`src/rtl/pipe_stage_chain.sv`:
```
// Parametrised inter-stage pipeline latch chain with per-stage valid bits,
// flush-over-stall priority, zeroed bubbles, occupancy and stall/flush stats.
module pipe_stage_chain #(
  parameter int W     = 64,
  parameter int DEPTH = 1,
  parameter int CNT_W = 16,
  parameter int OCC_W = 4
) (
  input  logic             clk,
  input  logic             clr,
  input  logic             Enable_in,
  input  logic             flush,
  input  logic             valid_in,
  input  logic [W-1:0]     din,
  output logic [W-1:0]     dout,
  output logic             valid_out,
  output logic             Enable_out,
  output logic [OCC_W-1:0] occupancy,
  output logic [CNT_W-1:0] stall_cnt,
  output logic [CNT_W-1:0] flush_cnt
);

  logic [DEPTH-1:0][W-1:0] data_q = '0;
  logic [DEPTH-1:0][W-1:0] data_d;
  logic [DEPTH-1:0]        vld_q = '0;
  logic [DEPTH-1:0]        vld_d;
  logic                    en_q = 1'b0;
  logic                    en_d;
  logic [OCC_W-1:0]        occ_q = '0;
  logic [OCC_W-1:0]        occ_d;
  logic [CNT_W-1:0]        stall_q = '0;
  logic [CNT_W-1:0]        stall_d;
  logic [CNT_W-1:0]        flush_q = '0;
  logic [CNT_W-1:0]        flush_d;

  always_comb begin
    data_d  = data_q;
    vld_d   = vld_q;
    occ_d   = occ_q;
    stall_d = stall_q;
    flush_d = flush_q;
    en_d    = Enable_in;
    if (flush) begin
      data_d = '0;
      vld_d  = '0;
      occ_d  = '0;
      if (flush_q != '1)
        flush_d = flush_q + CNT_W'(1);
    end else if (Enable_in) begin
      for (int k = DEPTH - 1; k > 0; k--) begin
        data_d[k] = data_q[k-1];
        vld_d[k]  = vld_q[k-1];
      end
      // bubbles enter as all-zero so no stale control bits travel
      data_d[0] = valid_in ? din : '0;
      vld_d[0]  = valid_in;
      occ_d     = occ_q + OCC_W'(valid_in)
                - OCC_W'(vld_q[DEPTH-1]);
    end else begin
      if (stall_q != '1)
        stall_d = stall_q + CNT_W'(1);
    end
  end

  always_ff @(posedge clk) begin
    if (clr) begin
      data_q  <= '0;
      vld_q   <= '0;
      en_q    <= 1'b0;
      occ_q   <= '0;
      stall_q <= '0;
      flush_q <= '0;
    end else begin
      data_q  <= data_d;
      vld_q   <= vld_d;
      en_q    <= en_d;
      occ_q   <= occ_d;
      stall_q <= stall_d;
      flush_q <= flush_d;
    end
  end

  assign dout       = data_q[DEPTH-1];
  assign valid_out  = vld_q[DEPTH-1];
  assign Enable_out = en_q;
  assign occupancy  = occ_q;
  assign stall_cnt  = stall_q;
  assign flush_cnt  = flush_q;

endmodule

```
`config.mk`:
```
export PLATFORM = asap7
export DESIGN_NAME = pipe_stage_chain
export DESIGN_NICKNAME = d
export VERILOG_FILES = /design/src/rtl/pipe_stage_chain.sv
export SDC_FILE = /design/constraint.sdc
export NUM_CORES = 1
export LEC_CHECK = 0
export ABC_AREA = 1
export BUFFER_PORTS_ARGS = -buffer_cell BUFx4_ASAP7_75t_R
export CORE_ASPECT_RATIO = 0.5
export CORE_UTILIZATION = 35
export CORNER = BC
export CTS_CLUSTER_DIAMETER = 5
export CTS_CLUSTER_SIZE = 12
export DETAILED_ROUTE_END_ITERATION = 12
export PLACE_DENSITY = 0.59
export SYNTH_ARGS = -nofsm -noshare
export SYNTH_HDL_FRONTEND = slang
export SYNTH_SLANG_ARGS = --single-unit
```
`constraint.sdc`:
```
# times in ps, capacitances in fF
create_clock -name clk -period 465 [get_ports clk]
set_input_delay 93 -clock clk [delete_from_list [all_inputs] [get_ports clk]]
set_output_delay 93 -clock clk [all_outputs]
set_load 1 [all_outputs]
```
==> reports/summary.md, run 1 <==
### Die
* horizontal die dimension: 22.4 um
* area inside the core boundary: 203 um2
* DIE HEIGHT: 12.2 um
* Initial Util: 35.8%
* number of placement rows: 37
* Die ar.: 273 um2
* number of top-level pins: 171

### GRT
* wire length of the first global-routing pass: 2440 um
* largest net degree at the start of global routing: 66
* total routing usage reported by global routing: 6.93%
* GRT Residual Overflow: 0
* via count of the first global-routing pass: 5055

### Clock network
* later-pin clock latency in the skew report: 50 ps
* master cell of the clock root buffer: BUFx4_ASAP7_75t_R
* post-CTS setup repair buffer count: 0
* clock slew at the register clock pins of the worst setup and hold paths: 22 ps
* CTS Buf Count: 9
* cts hold-fix bufs: 0
* H-tree Lvls: 3
* CTS tree: done
* clock sink count: 102
* maximum buffer depth of the clock tree: 2
* Resize count post-CTS: 0

### Route
* routed wire length: 1530 um
* Avg Vias per Cell: 6.38
* M4 routed wirelength: 89 um
* First-pass DRT Iterations: 3
* routed length per placed instance: 1.89 um
* M2 wire length: 625 um
* detailed router's first-iteration violation count: 82
* Antenna Nets Post-Route: 0
* detailed-routed wire length on M3: 691 um
* number of design rule violations left after detail routing: 0
* vias post-DR: 5165

### Logic synthesis
* number of nets produced by synthesis: 646
* number of flip-flops and latches in the synthesized netlist: 102
* post-synth design cell area: 72.7 um2
* library cells used by synthesis: 30
* share of synthesized area occupied by flip-flops and latches: 40.9%
* cell type contributing the most total cell area after synthesis: DFFHQNx1_ASAP7_75t_R
* synthesis warning total: 1
* syn avg cell area: 0.126 um2
* number of standard cells after synthesis: 576
* leading cell types by total area after synthesis: DFFHQNx1_ASAP7_75t_R (41%), AO22x1_ASAP7_75t_R (12%), AND2x2_ASAP7_75t_R (9.2%)
* area share of the leading cell type in the synthesized netlist: 40.9%

### Setup path
* Arr. time, crit path: 151 ps
* reg-to-reg endpoint: stall_cnt[1]
* Reg-to-Reg Start: stall_cnt[0]
* worst path required time: 372 ps
* Setup crit start kind: flip-flop
* r2r setup slk: 249 ps
* depth of the worst register-to-register path: 8
* sort of element at the end of the critical path: primary output
* CP max FO: 4
* critical path type: flip-flop to primary output

### STA
* Max Transition Viols Final: 0
* minimum clock period: 244 ps
* Post-Route Setup TNS: 0 ps
* setup violators final: 0
* Highest Clock Rate: 4110 MHz
* final worst-path cycle share: 52.4%
* hold violation total from the final report: 0
* Worst Tran Pin Value: 162 ps
* unrepaired setup endpoints after global routing: false
* final clock skew: 3.19 ps
* normalized max-slew margin: 49.5%

### Min path
* Min-Delay Endpoint: stall_cnt[15]
* Min-Delay Path Depth: 1
* path category of the worst min-delay check: flip-flop to flip-flop
* hold path startpoint: stall_cnt[15]

### Pwr
* static leakage: 59.0 nW
* switching fraction of total power: 23.0%
* total power: 0.683 mW
* pwr/cell area: 7350 nW/um2
* net switching power: 0.157 mW
* share of power burned in the clock network: 38.0%
* internal portion of total power: 0.526 mW
* maximum vdd drop: 3030 uV
* Comb pwr share: 12.3%
* fraction of power consumed by sequential logic: 49.6%

### Layout
* number of cells in the finished layout apart from fillers: 810
* layout net count: 801
* post-synthesis to final-layout area growth: 27.9%
* proportion of layout cells with a drive suffix above 1: 42.8%
* fillcell total: 1027
* Antenna Diode Count: 0

### Placed design
* Buffers on Ports: 170
* number of placed instances with taps included: 794
* Final Wtd Congestion: 0.523
* half-perimeter wire length of the detailed placement result: 1110 um

### Outcome
* result of the run: finished clean

### Run
* number of max-cap violations: 0

synthesized netlist by cell type, drive strengths merged:
cell type	count
AOI211	1
NOR3	2
AOI21	27
OR3	1
OA21	10
AND4	2
DFFHQN	102
AO31	1
XOR2	6
AO21	10
OAI21	17
OR4	2
AO22	64
INV	119
NOR2	63
FA	1
BUF	29
AND2	76
AND3	5
XNOR2	1
NAND2	31
OR2	1
NAND3	5
power groups by stage:
stage	clock network, mW	logic, mW	registers [mW]
5_1_grt	0.274	0.0885	0.339
2_1_floorplan	0	0.0512	0.352
6_report	0.260	0.0842	0.339
3_3_place_gp	0	0.0839	0.353
4_1_cts	0.265	0.0850	0.339
3_5_place_dp	0	0.0847	0.353
cell families after synthesis:
kind of cell,Yosys count,share of synthesized area (%)
flip-flops,102,40.9
adder cells (fa/ha/maj),1,0.281
XOR/XNOR,7,1.55
buffers and inverters,148,10.4
AO/OA/AOI/OAI,130,22.0
AND/OR/NAND/NOR,188,24.9
cell usage in the layout, fill, tap and decap left out, drive strengths merged:
cell	n
AND4	2
OA21	10
AOI21	27
AO22	64
OR3	1
INV	121
AOI211	1
AO21	10
AND2	76
BUF	187
OR4	2
AND3	5
AO31	1
OAI21	17
NAND2	31
DFFHQN	102
OR2	1
XNOR2	1
NAND3	5
FA	1
XOR2	6
NOR2	63
NOR3	2
layer usage:
layer | vias up | share of wire, % | global-route usage, %
M2 | 2672 | 41 | 14.8
M7 | - | 0 | 0
M5 | 0 | 7.9 | 3.20
M4 | 148 | 5.8 | 2.66
M6 | 0 | 0 | 0
M1 | 2108 | - | -
M3 | 237 | 45 | 13.4
area by class of cell:
| type | instances | area [um2] | share of cell area, % |
|---|---|---|---|
| repair buffers | 173 | 17.8 | 19.1 |
| flip-flops and latches | 102 | 29.7 | 32.0 |
| clock buffers | 14 | 2.42 | 2.61 |
| multi-input cells | 326 | 35.3 | 38.0 |
| inverters | 119 | 5.29 | 5.70 |
| well taps | 74 | 2.16 | 2.32 |
| clock inverters | 2 | 0.146 | 0.157 |
per-stage QoR:
stage	util, %	setup WS [ps]	area, um2	hold WS, ps
after global routing	45.8	213	92.9	38.9
after detailed placement	44.5	176	90.3	36.5
after global placement	44.4	176	90.1	36.2
final	45.8	221	92.9	36.7
after CTS	45.8	217	92.9	37.1
after floorplan	-	244	72.7	35.3
flip-flops by register name, indices dropped and copies added (netlist names):
register	count
Enable_out	1
dout	64
flush_cnt	16
occupancy	4
stall_cnt	16
valid_out	1
worst max path at each step:
stage                    end           from  depth (start not counted)
6_report       flush_cnt[11]  flush_cnt[11]                          2
4_1_cts        flush_cnt[11]  flush_cnt[11]                          2
2_1_floorplan  stall_cnt[13]          flush                          7
3_5_place_dp        dout[18]      Enable_in                          5
3_3_place_gp        dout[16]      Enable_in                          5
5_1_grt        flush_cnt[11]  flush_cnt[11]                          2
worst max-delay path: stages, from the launching register on:
cell	delay, ps
DFFHQNx1_ASAP7_75t_R	52
INVx1_ASAP7_75t_R	24
BUFx4_ASAP7_75t_R	25
Note: power is estimated with default switching activity, not from simulation.
==> inputs of run 2 (changes only) <==
==> constraint.sdc (replaced) <==
# times in ps, capacitances in fF
create_clock -name clk -period 250 [get_ports clk]
set_input_delay 50 -clock clk [delete_from_list [all_inputs] [get_ports clk]]
set_output_delay 50 -clock clk [all_outputs]
set_load 1 [all_outputs]
==> reports/summary.md, run 2 (synthesized netlist as in run 1, its figures left out) <==
### Route
* routed wire length: 1520 um, -0.59%
* Avg Vias per Cell: 6.25, -1.9%
* number of design rule violations left after detail routing: 0, unchanged
* First-pass DRT Iterations: 3, unchanged
* Antenna Nets Post-Route: 0, unchanged
* vias post-DR: 5110, -1.1%
* routed length per placed instance: 1.86 um, -1.4%
* detailed router's first-iteration violation count: 92, +12%

### Clock network
* post-CTS setup repair buffer count: 0, unchanged
* Resize count post-CTS: 0, unchanged
* clock sink count: 102, unchanged
* H-tree Lvls: 3, unchanged
* master cell of the clock root buffer: BUFx4_ASAP7_75t_R
* cts hold-fix bufs: 0, unchanged
* maximum buffer depth of the clock tree: 2, unchanged
* clock slew at the register clock pins of the worst setup and hold paths: 22 ps, about the same
* CTS tree: done
* later-pin clock latency in the skew report: 50 ps, about the same
* CTS Buf Count: 9, unchanged

### Setup path
* Setup crit start kind: flip-flop
* Arr. time, crit path: 254 ps, +104 ps
* depth of the worst register-to-register path: 7, -1
* CP max FO: 11, +7
* sort of element at the end of the critical path: flip-flop
* reg-to-reg endpoint: stall_cnt[4]
* Reg-to-Reg Start: stall_cnt[0]
* critical path type: flip-flop to flip-flop
* worst path required time: 294 ps, -78 ps
* r2r setup slk: 40 ps, -209 ps

### Pwr
* static leakage: 59.5 nW, +0.84%
* pwr/cell area: 13500 nW/um2, +84%
* maximum vdd drop: 4840 uV, +60%

### STA
* final worst-path cycle share: 84.0%
* normalized max-slew margin: 73.3%, +24 points
* Max Transition Viols Final: 0, unchanged
* unrepaired setup endpoints after global routing: false
* minimum clock period: 210 ps
* slack of the critical path: 39.9 ps, -182 ps
* Post-Route Setup TNS: 0 ps, unchanged
* hold violation total from the final report: 0, unchanged
* Worst Tran Pin Value: 85.3 ps, -76.2 ps
* final clock skew: 3.53 ps, +0.344 ps
* setup violators final: 0, unchanged
* Highest Clock Rate: 4760 MHz

### GRT
* total routing usage reported by global routing: 6.91%, -0.017 points
* wire length of the first global-routing pass: 2420 um, -0.86%
* via count of the first global-routing pass: 4889, -3.3%
* GRT Residual Overflow: 0, unchanged
* largest net degree at the start of global routing: 40, -39%

### Min path
* hold path startpoint: Enable_in
* Min-Delay Endpoint: occupancy[3]
* Min-Delay Path Depth: 3, +2
* path category of the worst min-delay check: primary input to flip-flop

### Die
* area inside the core boundary: 203 um2, unchanged
* DIE HEIGHT: 12.2 um, unchanged
* Die ar.: 273 um2, unchanged
* horizontal die dimension: 22.4 um, unchanged
* number of placement rows: 37, unchanged
* number of top-level pins: 171, unchanged
* Initial Util: 35.8%, unchanged

### Placed design
* total placed instance area: 91.0 um2, +0.74%
* Buffers on Ports: 170, unchanged
* placement-stage worst setup slack: 35.5 ps, -140 ps
* Final Wtd Congestion: 0.515, -1.5%
* half-perimeter wire length of the detailed placement result: 1140 um, +3.1%

### Layout
* number of flip-flops under the largest register name: 64, unchanged
* proportion of layout cells with a drive suffix above 1: 43.3%, +0.54 points
* most frequent standard cell in the layout excluding fill and tap cells: BUFx4_ASAP7_75t_R
* Final Cell Area: 93.5 um2, +0.67%
* post-synthesis to final-layout area growth: 28.7%
* layout net count: 808, +0.87%
* fillcell total: 1064, +3.6%
* Antenna Diode Count: 0, unchanged
* most frequent cells in the layout: BUFx4_ASAP7_75t_R (179), INVx1_ASAP7_75t_R (114), DFFHQNx1_ASAP7_75t_R (102)

### Run
* number of max-cap violations: 0, unchanged

### Outcome
* result of the run: finished clean

==> run 2: cell count changes in the layout (fill, tap and decap cells not counted) <==
cell                 change
BUFx3_ASAP7_75t_R        +4
BUFx6f_ASAP7_75t_R       +4
BUFx12_ASAP7_75t_R       +2
BUFx12f_ASAP7_75t_R      -1
BUFx2_ASAP7_75t_R        -1
BUFx24_ASAP7_75t_R       -1
==> run 2: final cells by class <==
type	instances	area, um2	area share, %
Clock buffer	14	2.38	2.54
Tap cell	74	2.16	2.31
Inverter	119	5.29	5.66
Sequential cell	102	29.7	31.8
Clock inverter	2	0.146	0.156
Multi-Input combinational cell	326	35.3	37.8
Timing Repair Buffer	180	18.5	19.7
==> run 2: worst max-delay path, stage by stage (launching register included) <==
cell and delay [ps]:
DFFHQNx1_ASAP7_75t_R 50, NOR2x2_ASAP7_75t_R 18, NAND2x2_ASAP7_75t_R 18, NOR2x2_ASAP7_75t_R 17
AOI21x1_ASAP7_75t_R 43, BUFx6f_ASAP7_75t_R 26, AO21x1_ASAP7_75t_R 14, AND2x2_ASAP7_75t_R 14
==> run 2: worst max path at each step <==
stage | cells after the start | endpoint | slack (ps) | startpoint
after floorplan | 8 | flush_cnt[14] | 66 | flush_cnt[0]
after global placement | 7 | stall_cnt[4] | 40 | stall_cnt[0]
after detailed placement | 7 | stall_cnt[4] | 36 | stall_cnt[0]
after CTS | 7 | stall_cnt[4] | 39 | stall_cnt[0]
after global routing | 7 | stall_cnt[4] | 29 | stall_cnt[0]
final | 7 | stall_cnt[4] | 40 | stall_cnt[0]
==> run 2: report_power, final <==
group / internal, mW / switching (mW) / leakage (nW)
registers: 0.624 / 0.00612 / 16.8
logic: 0.0901 / 0.0676 / 40.5
clock network: 0.260 / 0.216 / 2.24
total: 0.975 / 0.290 / 59.5
==> run 2: per-stage QoR <==
stage	instances	hold WS, ps	power [mW]	utilization [%]
final	817	23.7	1.26	46.1
after global routing	817	21.0	1.30	46.1
after CTS	817	21.0	1.28	46.1
after detailed placement	801	36.6	0.815	44.9
after global placement	801	36.3	0.815	44.9
after floorplan	576	35.3	0.751	-
==> run 2: routing by layer <==
| layer | GRT usage, % | vias to the layer above | wire [um] |
|---|---|---|---|
| M1 | - | 2122 | - |
| M6 | 0 | 0 | 0 |
| M5 | 3.27 | 0 | 124 |
| M2 | 15.6 | 2613 | 642 |
| M7 | 0 | - | 0 |
| M4 | 2.40 | 141 | 78 |
| M3 | 12.7 | 234 | 672 |
